### config.mk
export PLATFORM = asap7
export DESIGN_NAME = calculator_seq_multiplier
export DESIGN_NICKNAME = d
export VERILOG_FILES = /design/src/rtl/calculator_seq_multiplier.sv
export SDC_FILE = /design/constraint.sdc
export NUM_CORES = 1
export LEC_CHECK = 0
export BUFFER_PORTS_ARGS = -buffer_cell BUFx2_ASAP7_75t_R
export CORE_MARGIN = 2.5
export CORE_UTILIZATION = 29
export CORNER = WC
export DETAILED_ROUTE_END_ITERATION = 8
export HOLD_SLACK_MARGIN = 15.0
export PLACE_DENSITY = 0.46
export SYNTH_ARGS = -nofsm -noshare
export SYNTH_HDL_FRONTEND = slang
export SYNTH_SLANG_ARGS = --single-unit
### constraint.sdc
# times in ps, capacitances in fF
create_clock -name clk -period 1450 [get_ports clk]
set_input_delay 290 -clock clk [delete_from_list [all_inputs] [get_ports clk]]
set_output_delay 290 -clock clk [all_outputs]
set_load 3 [all_outputs]
### src/rtl/calculator_seq_multiplier.sv
// Multi-cycle radix-2 shift-add multiplier with start/busy/done handshake.
// Define CALC_SEQ_MULT_SIGNED_EN to build the optional two's-complement mode.
module calculator_seq_multiplier #(
    parameter int WIDTH = 16
) (
    input  logic               clk,
    input  logic               rst_n,
    input  logic               start,
    input  logic [WIDTH-1:0]   a_in,
    input  logic [WIDTH-1:0]   b_in,
    input  logic               signed_mode,
    output logic               busy,
    output logic               done,
    output logic [2*WIDTH-1:0] product
);
    localparam int CNT_W = $clog2(WIDTH + 1);

    typedef enum logic [1:0] {
        IDLE,
        RUN,
        DONE
    } state_t;

    state_t             state_q, state_d;
    logic [WIDTH-1:0]   mcand_q, mcand_d;
    logic [WIDTH-1:0]   mplier_q, mplier_d;
    logic [WIDTH-1:0]   acc_q, acc_d;
    logic [CNT_W-1:0]   cnt_q, cnt_d;
    logic               neg_q, neg_d;
    logic               busy_q, busy_d;
    logic               done_q, done_d;
    logic [2*WIDTH-1:0] product_q, product_d;

    logic [WIDTH:0]     sum;
    logic [WIDTH-1:0]   a_mag, b_mag;
    logic               neg_in;
    logic [2*WIDTH-1:0] raw_product, final_product;

`ifdef CALC_SEQ_MULT_SIGNED_EN
    logic sign_a, sign_b;

    // Magnitudes fit WIDTH bits unsigned, including the most negative value.
    always_comb begin
        sign_a        = signed_mode & a_in[WIDTH-1];
        sign_b        = signed_mode & b_in[WIDTH-1];
        a_mag         = sign_a ? (~a_in + WIDTH'(1)) : a_in;
        b_mag         = sign_b ? (~b_in + WIDTH'(1)) : b_in;
        neg_in        = sign_a ^ sign_b;
        raw_product   = {acc_q, mplier_q};
        final_product = neg_q ? (~raw_product + (2*WIDTH)'(1)) : raw_product;
    end
`else
    logic signed_mode_unused;
    assign signed_mode_unused = signed_mode;

    always_comb begin
        a_mag         = a_in;
        b_mag         = b_in;
        neg_in        = 1'b0;
        raw_product   = {acc_q, mplier_q};
        final_product = raw_product;
    end
`endif

    // Carry of the partial-product add is kept and shifted into the accumulator.
    assign sum = {1'b0, acc_q} + (mplier_q[0] ? {1'b0, mcand_q} : {(WIDTH+1){1'b0}});

    // NOTE: every signal gets a default first so no latch is inferred.
    always_comb begin
        state_d   = state_q;
        mcand_d   = mcand_q;
        mplier_d  = mplier_q;
        acc_d     = acc_q;
        cnt_d     = cnt_q;
        neg_d     = neg_q;
        product_d = product_q;

        case (state_q)
            IDLE: begin
                if (start) begin
                    state_d  = RUN;
                    mcand_d  = a_mag;
                    mplier_d = b_mag;
                    neg_d    = neg_in;
                    acc_d    = '0;
                    cnt_d    = '0;
                end
            end
            RUN: begin
                if (cnt_q == CNT_W'(WIDTH)) begin
                    state_d   = DONE;
                    product_d = final_product;
                end else begin
                    acc_d    = sum[WIDTH:1];
                    mplier_d = {sum[0], mplier_q[WIDTH-1:1]};
                    cnt_d    = cnt_q + CNT_W'(1);
                end
            end
            DONE: state_d = IDLE;
            default: state_d = IDLE;
        endcase

        busy_d = (state_d != IDLE);
        done_d = (state_d == DONE);
    end

    // NOTE: sequential state uses non-blocking assignments only.
    always_ff @(posedge clk or negedge rst_n) begin
        if (!rst_n) begin
            state_q   <= IDLE;
            mcand_q   <= '0;
            mplier_q  <= '0;
            acc_q     <= '0;
            cnt_q     <= '0;
            neg_q     <= 1'b0;
            busy_q    <= 1'b0;
            done_q    <= 1'b0;
            product_q <= '0;
        end else begin
            state_q   <= state_d;
            mcand_q   <= mcand_d;
            mplier_q  <= mplier_d;
            acc_q     <= acc_d;
            cnt_q     <= cnt_d;
            neg_q     <= neg_d;
            busy_q    <= busy_d;
            done_q    <= done_d;
            product_q <= product_d;
        end
    end

    assign busy    = busy_q;
    assign done    = done_q;
    assign product = product_q;

endmodule

Word level (Yosys, flattened, before mapping) --
Cells that the tools add are included. Widths: inputs -> output; s select.
Cells by class: add/sub/neg operators 2, reduce and logical (&&, ||, !) cells 6, equality and inequality tests 5, multiplexer cells 13
Operators by type and width (count):
- $mux 16 | 5
- $pmux 16 s2 | 2
- $add 16x16->17 | 1
- $mux 5 | 2
- $pmux 5 s2 | 1
- $add 5x1->5 const B | 1
- $eq 5x5->1 const B | 1
- $mux 2 | 2
- $ne 2x2->1 const B | 2
- $pmux 2 s2 | 1
- $reduce_and 2->1 | 2
- $reduce_bool 2->1 | 2
- $reduce_and 3->1 | 1
- $eq 2x1->1 const B | 1
- $eq 2x2->1 const B | 1
- $logic_not 2->1 | 1
Word-level totals: register bits 89, input port bits 36, output and inout bits 34

Depth between registers and ports, before layout --
Gate-level depths: netlist (run 1).
depth in word-level cells 4, depth in mapped cells 14, depth with buffers taken out 10

Worst setup path before layout (run 1) --
OpenSTA, ideal clock, no wires.
path type reg2reg, start point reg mplier_q[0], end point reg acc_q[11], data arrival time 716.6 ps, setup slack 700.5 ps, buffers on the path 4, library setup time 33.0 ps, stages on the path, launching flop included 15, path through DFFASRHQNx1 -> BUFx3 -> BUFx3 -> BUFx3 -> OR3x1 -> INVx1 -> FAx1 -> NOR3x1 -> AO221x1 -> AO31x2 -> AO21x1 -> AO221x1 -> XOR2x2 -> AO32x1 -> BUFx3
On the way: word-level cells in the longest chain between the ends 4
Ends and longest elaborated chain:
- start, declared | RTL line 26 | logic [WIDTH-1:0] mplier_q, mplier_d;
- start signal, assigned | RTL line 122 | mplier_q <= mplier_d;
- $mux 16 | RTL line 66 | assign sum = {1'b0, acc_q} + (mplier_q[0] ? {1'b0, mcand_q} : {(WIDTH+1){1'b0}});
- $add 16x16->17 | RTL line 66
- $mux 16 | RTL line 90 | if (cnt_q == CNT_W'(WIDTH)) begin
- $pmux 16 s2 | RTL line 78 | case (state_q)
- end signal, assigned | RTL line 113 | acc_q <= '0;
- end signal, assigned | RTL line 123 | acc_q <= acc_d;
- end, declared | RTL line 27 | logic [WIDTH-1:0] acc_q, acc_d;
Every way passes these cells. The select of a mux whose other input is x is not followed. A chain may end at the register's enable or synchronous reset.

Worst setup path in the final report (run 1) --
Same ends and word-level chain as after synthesis.

==> key figures, run 1 <==
Status
  – Status: finished, final reports clean

Clock network
  – Clock latency on the worst-skew pair: 101 ps
  – CTS tree: built
  – Clock root cell: BUFx4
  – Num CTS Buffers: 9
  – Clock slew at reported path FFs: 51 ps
  – Max H-tree Level: 3
  – Hold_buf cts: 0
  – Post-cts resize count: 0
  – Clock sinks: 88
  – Deepest clock path buffer count: 2
  – Post-CTS setup buffers: 0

Worst setup path
  – Crit Path Category: reg -> reg
  – Critical path endpoint category: flip-flop
  – WP data required: 1519 ps
  – FF-to-FF setup slack: 710 ps
  – Worst setup path startpoint: mplier_q[0]
  – Critical R2R Launch: mplier_q[0]
  – Setup crit start kind: flip-flop
  – Critical Path AT: 809 ps
  – Worst Path Max Fanout: 39
  – Crit Reg-Reg Endpoint: acc_q[11]
  – R2R cell count: 11

Drt
  – WL final: 1.69 mm
  – First DRT Iteration DRCs: between 100 and 150
  – Wire length on M4: 123 um
  – Residual DRC: 0
  – Via/cell ratio: 6.51
  – Detailed-router iteration count before antenna repair: 3
  – Max layer used: M5
  – Post-route ant nets: 0
  – DRT M2 WL: 738 um
  – Via count: a little over 5000
  – M3 WL post-DR: 775 um
  – Routed WL per cell: around 2.2 um

STA
  – Slew @ Worst Pin: roughly 250 ps
  – Max Slew Vio Count: 0
  – Hold Vio Cnt, Final: 0
  – Final TNS setup: 0 ps
  – RSZ-0062 raised after global routing: no
  – F_max: 1.35 GHz
  – Final Cycle Share: 0.510
  – Max transition margin: 0.227
  – Fin Clk Skew: 9.37 ps
  – Setup Viol. Count Final: 0
  – Fin crit period: 740 ps

Die
  – Boundary pin count: 70
  – Die X: 21.2 um
  – Die area: 450 um2
  – Core Area: 257 um2
  – Die Span Y: between 20 and 25 um
  – # rows: 59
  – Initial core utilization: 0.296

Placed design
  – Detail Placement HPWL: 1.25 mm
  – Buffers on Ports: 68
  – Gpl congestion: 0.529

Min path
  – Hold path endpoint: mplier_q[6]
  – Hold path startpoint: mplier_q[6]
  – HP Class: reg -> reg
  – Hold Path Depth: 1

Power and ir drop
  – Lkg Pwr: 0.738 uW
  – VDD IR-drop max: 0.00124 V
  – Pwr per Cell Area: 4580 nW/um2

Yosys
  – Post-synthesis sequential area ratio: 0.438
  – Yosys cell types: 36
  – Synthesized cell area: 76.2 um2
  – Synth Flop Type: DFFASRHQNx1
  – FFs w/ async S/R, synth: 1.00
  – Syn_area_per_cell: 0.143 um2
  – Mapped Cells: between 500 and 600
  – Seq cells post-synth: 88
  – Yosys warning count: 1

Layout
  – Most frequent cells in the layout: 88 x DFFASRHQNx1, 88 x TIEHIx1, 72 x BUFx2
  – Filler cell count: between 1000 and 1500
  – Final core utilization: 0.340
  – Ant diodes: 0
  – Share of cells above drive strength 1: 0.316
  – Nets: 697
  – Area grow syn2layout: 14.7%

GRT
  – First-pass GRT wire length: between 2 and 3 mm
  – Gr ovfl total: 0
  – Largest net degree at the start of global routing: 47
  – Gr usage total: 0.0449
  – Vias in the first global route: 4638

Run
  – Max-cap violation count: 0
==> worst max-delay path by stage <==
stage,to,slack (ps)
floorplan,acc_q[11],700
global placement,mplier_q[7],691
detailed placement,mplier_q[0],688
CTS,acc_q[11],708
global route,acc_q[11],684
finish,acc_q[11],710
==> synth_stat cells, drive strengths merged, types with 2 or more instances <==
library cell	number	share of area
XNOR2	19	0.041
DFFASRHQN	88	0.44
MAJ	11	0.019
OA21	40	0.054
OA22	2	0.0038
AND5	3	0.0069
AND3	7	0.0080
OAI21	14	0.021
NOR2	39	0.045
OR4	4	0.0054
BUF	47	0.048
OA211	16	0.024
AOI21	18	0.028
INV	60	0.034
AO32	16	0.024
OR3	8	0.0092
NAND2	42	0.048
OR2	10	0.011
AO21	48	0.055
AND4	3	0.0040
XOR2	10	0.021
AND2	10	0.011
AO31	2	0.0061
OAI22	7	0.013
AO221	4	0.0077
==> per-stage QoR <==
step | cells | hold slack, ps | power, uW | setup slack [ps] | instance area (um2)
6_report | 783 | 90.8 | 400 | 710 | 87.4
2_1_floorplan | 621 | 88.0 | 350 | 700 | 80.0
4_1_cts | 783 | 91.6 | 405 | 708 | 87.4
3_3_place_gp | 767 | 91.9 | 369 | 691 | 85.4
3_5_place_dp | 767 | 92.2 | 370 | 688 | 85.4
5_1_grt | 783 | 93.9 | 420 | 684 | 87.4
==> critical path: stages, from the launching register on <==
cell         delay [ps]
DFFASRHQNx1          88
BUFx3               100
OR3x1                53
INVx1                21
FAx1                 82
NOR3x1               54
AO221x1              69
AO31x2               39
AO21x1               44
AO221x1              58
XOR2x2               53
AO32x1               37
==> where the power goes <==
| part | leakage (uW) | switching, uW | internal (uW) | total, uW |
|---|---|---|---|---|
| Sequential | 0.213 | 31.9 | 102 | 134 |
| Combinational | 0.497 | 109 | 122 | 232 |
| Clock | 0.0278 | 22.9 | 11.5 | 34.5 |
==> registers in the layout, indices dropped and copies added, names as in the netlist <==
name      flops
product      32
acc_q        16
mcand_q      16
mplier_q     16
cnt_q         5
busy          1
done          1
state_q       1
==> logic make-up after synthesis <==
kind of cell	synth area share
AO/OA/AOI/OAI	0.243
AND/OR/NAND/NOR	0.154
buffers and inverters	0.0824
flip-flops	0.438
XOR/XNOR	0.0616
adder cells (fa/ha/maj)	0.0216
other	0.000574
==> layer usage <==
metal | up-vias | global-route usage
M2 | 2906 | 0.108
M7 | - | 0
M3 | 193 | 0.0829
M6 | 0 | 0
M5 | 0 | 0.0118
M4 | 52 | 0.0168
M1 | 1946 | -
==> cell type report <==
| cell class | count | area (um2) | area share |
|---|---|---|---|
| multi-input cells | 338 | 36.5 | 0.418 |
| flip-flops and latches | 88 | 33.4 | 0.382 |
| repair buffers | 75 | 5.53 | 0.0632 |
| tie cells | 88 | 3.85 | 0.0440 |
| well taps | 118 | 3.44 | 0.0394 |
| inverters | 60 | 2.64 | 0.0302 |
| clock inverters | 7 | 1.17 | 0.0133 |
| clock buffers | 9 | 0.919 | 0.0105 |
(Power assumes the default switching activity.)
==> inputs of run 2 (changes only) <==
- PLACE_DENSITY: 0.46 -> 0.48
- clock period: 1450 -> 670 ps (I/O delays scaled with it)
==> run 2 against run 1 <==
Die area stayed put. Sequential power is 120% higher. First-iteration DRC count is 14% higher. Clock power is 130% higher.
==> key figures, run 2 (synthesized netlist as in run 1, its figures left out) <==
Power and ir drop
  – VDD IR-drop max: 0.00284 V
  – Clock Power Share: 0.090
  – Internal power: between 500 and 600 uW
  – Switching Fraction: 0.411
  – Combinational Power Share: 0.579
  – Lkg Pwr: 0.762 uW
  – Seq pwr share: 0.331
  – Pwr per Cell Area: 9850 nW/um2
  – Switching power: 359 uW

STA
  – Min Hold Slack: 56.5 ps
  – Max transition margin: 0.299
  – Slew @ Worst Pin: ~220 ps
  – Fin crit period: 629 ps
  – Final Cycle Share: 0.939
  – Setup Viol. Count Final: 0
  – Max Slew Vio Count: 0
  – RSZ-0062 raised after global routing: no
  – Fin Clk Skew: roughly 8.2 ps
  – Hold Vio Cnt, Final: 0
  – F_max: 1.59 GHz

Placed design
  – Buffers on Ports: between 60 and 70
  – Detail Placement HPWL: about 1.2 mm
  – Gpl congestion: 0.535

GRT
  – Gr ovfl total: 0
  – Gr usage total: 0.0452
  – Vias in the first global route: 4899
  – Largest net degree at the start of global routing: 52
  – First-pass GRT wire length: 2.63 mm

Worst setup path
  – WP data required: roughly 740 ps
  – CP max-delay cell: DFFASRHQNx1
  – Crit path largest cell delay: 129 ps
  – CP Cell Sequence: OR3x1 -> INVx1 -> FAx1 -> AOI221x1 -> AO221x1 -> AO31x2 -> AO21x1 -> AO221x1 -> XOR2x2 -> AO32x1
  – Critical Path AT: 701 ps
  – Largest delay share family, worst path: compound AO/OA/AOI/OAI gates
  – Critical path endpoint category: flip-flop
  – Worst Path Max Fanout: 6
  – Top cell by count, worst path: AO221x1
  – Setup crit start kind: flip-flop
  – WP buf/inv: 1
  – Crit Path Category: reg -> reg

Min path
  – HP Class: in -> reg

Die
  – Die area: 450 um2
  – Die X: 21.2 um
  – Initial core utilization: 0.296
  – Die Span Y: around 21 um
  – Core Area: 257 um2
  – # rows: 59
  – Boundary pin count: 70

Layout
  – Ant diodes: 0
  – Nets: ~710
  – Register area: around 33 um2
  – Filler cell count: 1321
  – Most frequent cells in the layout: 88 x DFFASRHQNx1, 88 x TIEHIx1, 78 x BUFx2
  – Max reg flops: 32
  – Share of cells above drive strength 1: 0.325
  – Final core utilization: 0.345
  – Multi-input gate area in the final layout: approximately 37 um2
  – Area grow syn2layout: 16.5%

Drt
  – M3 WL post-DR: 776 um
  – Residual DRC: 0
  – Routed WL per cell: 2.12 um
  – Via/cell ratio: 6.52
  – Via count: 5167
  – DRT M2 WL: between 700 and 800 um
  – Wire length on M4: between 100 and 150 um
  – WL final: 1.68 mm
  – Detailed-router iteration count before antenna repair: 2
  – First DRT Iteration DRCs: 121
  – Post-route ant nets: 0

Clock network
  – Clock latency on the worst-skew pair: 100 ps
  – CTS tree: built
  – Deepest clock path buffer count: 2
  – Clock root cell: BUFx4
  – Post-cts resize count: 0
  – Num CTS Buffers: 9
  – Max H-tree Level: 3
  – Post-CTS setup buffers: 0
  – Hold_buf cts: 0
  – Clock sinks: 88
  – Clock slew at reported path FFs: 49 ps

Run
  – Max-cap violation count: 0

Status
  – Status: finished, final reports clean
[run 2: path summary, 6_finish.rpt]
kind | from | endpoint | slack [ps] | cells past startpoint
max in group asynchronous | rst_n | product[17] | 444 | 2
max reg2reg | mplier_q[0] | acc_q[11] | 41 | 10
min in group asynchronous | rst_n | product[24] | 68 | 1
min | a_in[3] | mcand_q[3] | 57 | 2
min reg2reg | mplier_q[6] | mplier_q[6] | 91 | 1
max | mplier_q[0] | acc_q[11] | 41 | 10
[run 2: cell type report]
type	count	share of cell area
multi-input combinational	338	0.411
sequential	88	0.376
timing repair buffer	84	0.0721
tie	88	0.0433
tap	118	0.0387
inverter	60	0.0297
clock inverter	7	0.0189
clock buffer	9	0.0103
[run 2: metal layers]
| metal | global-route usage | vias to the layer above | share of wire |
|---|---|---|---|
| M1 | - | 1962 | - |
| M2 | 0.106 | 2964 | 0.43 |
| M3 | 0.0841 | 185 | 0.46 |
| M4 | 0.0170 | 54 | 0.070 |
| M5 | 0.0142 | 2 | 0.038 |
| M6 | 0 | 0 | 0 |
| M7 | 0 | - | 0 |
[run 2: through the flow]
step / setup TNS (ps) / instance area (um2) / setup WS (ps) / total power (uW) / cells
floorplan: -14.0 / 80.4 / -14.0 / 762 / 621
finish: 0 / 88.8 / 40.8 / 875 / 792
global route: 0 / 88.8 / 20.0 / 918 / 792
CTS: 0 / 88.8 / 41.9 / 883 / 792
detailed placement: 0 / 86.2 / 46.8 / 805 / 776
global placement: 0 / 86.2 / 52.2 / 801 / 776
[run 2: power groups by stage]
stage / Clock [uW] / Combinational (uW) / Sequential [uW]
finish: 78.4 / 507 / 290
global placement: 0 / 508 / 294
floorplan: 0 / 492 / 270
detailed placement: 0 / 511 / 294
CTS: 81.0 / 512 / 290
global route: 85.2 / 537 / 296
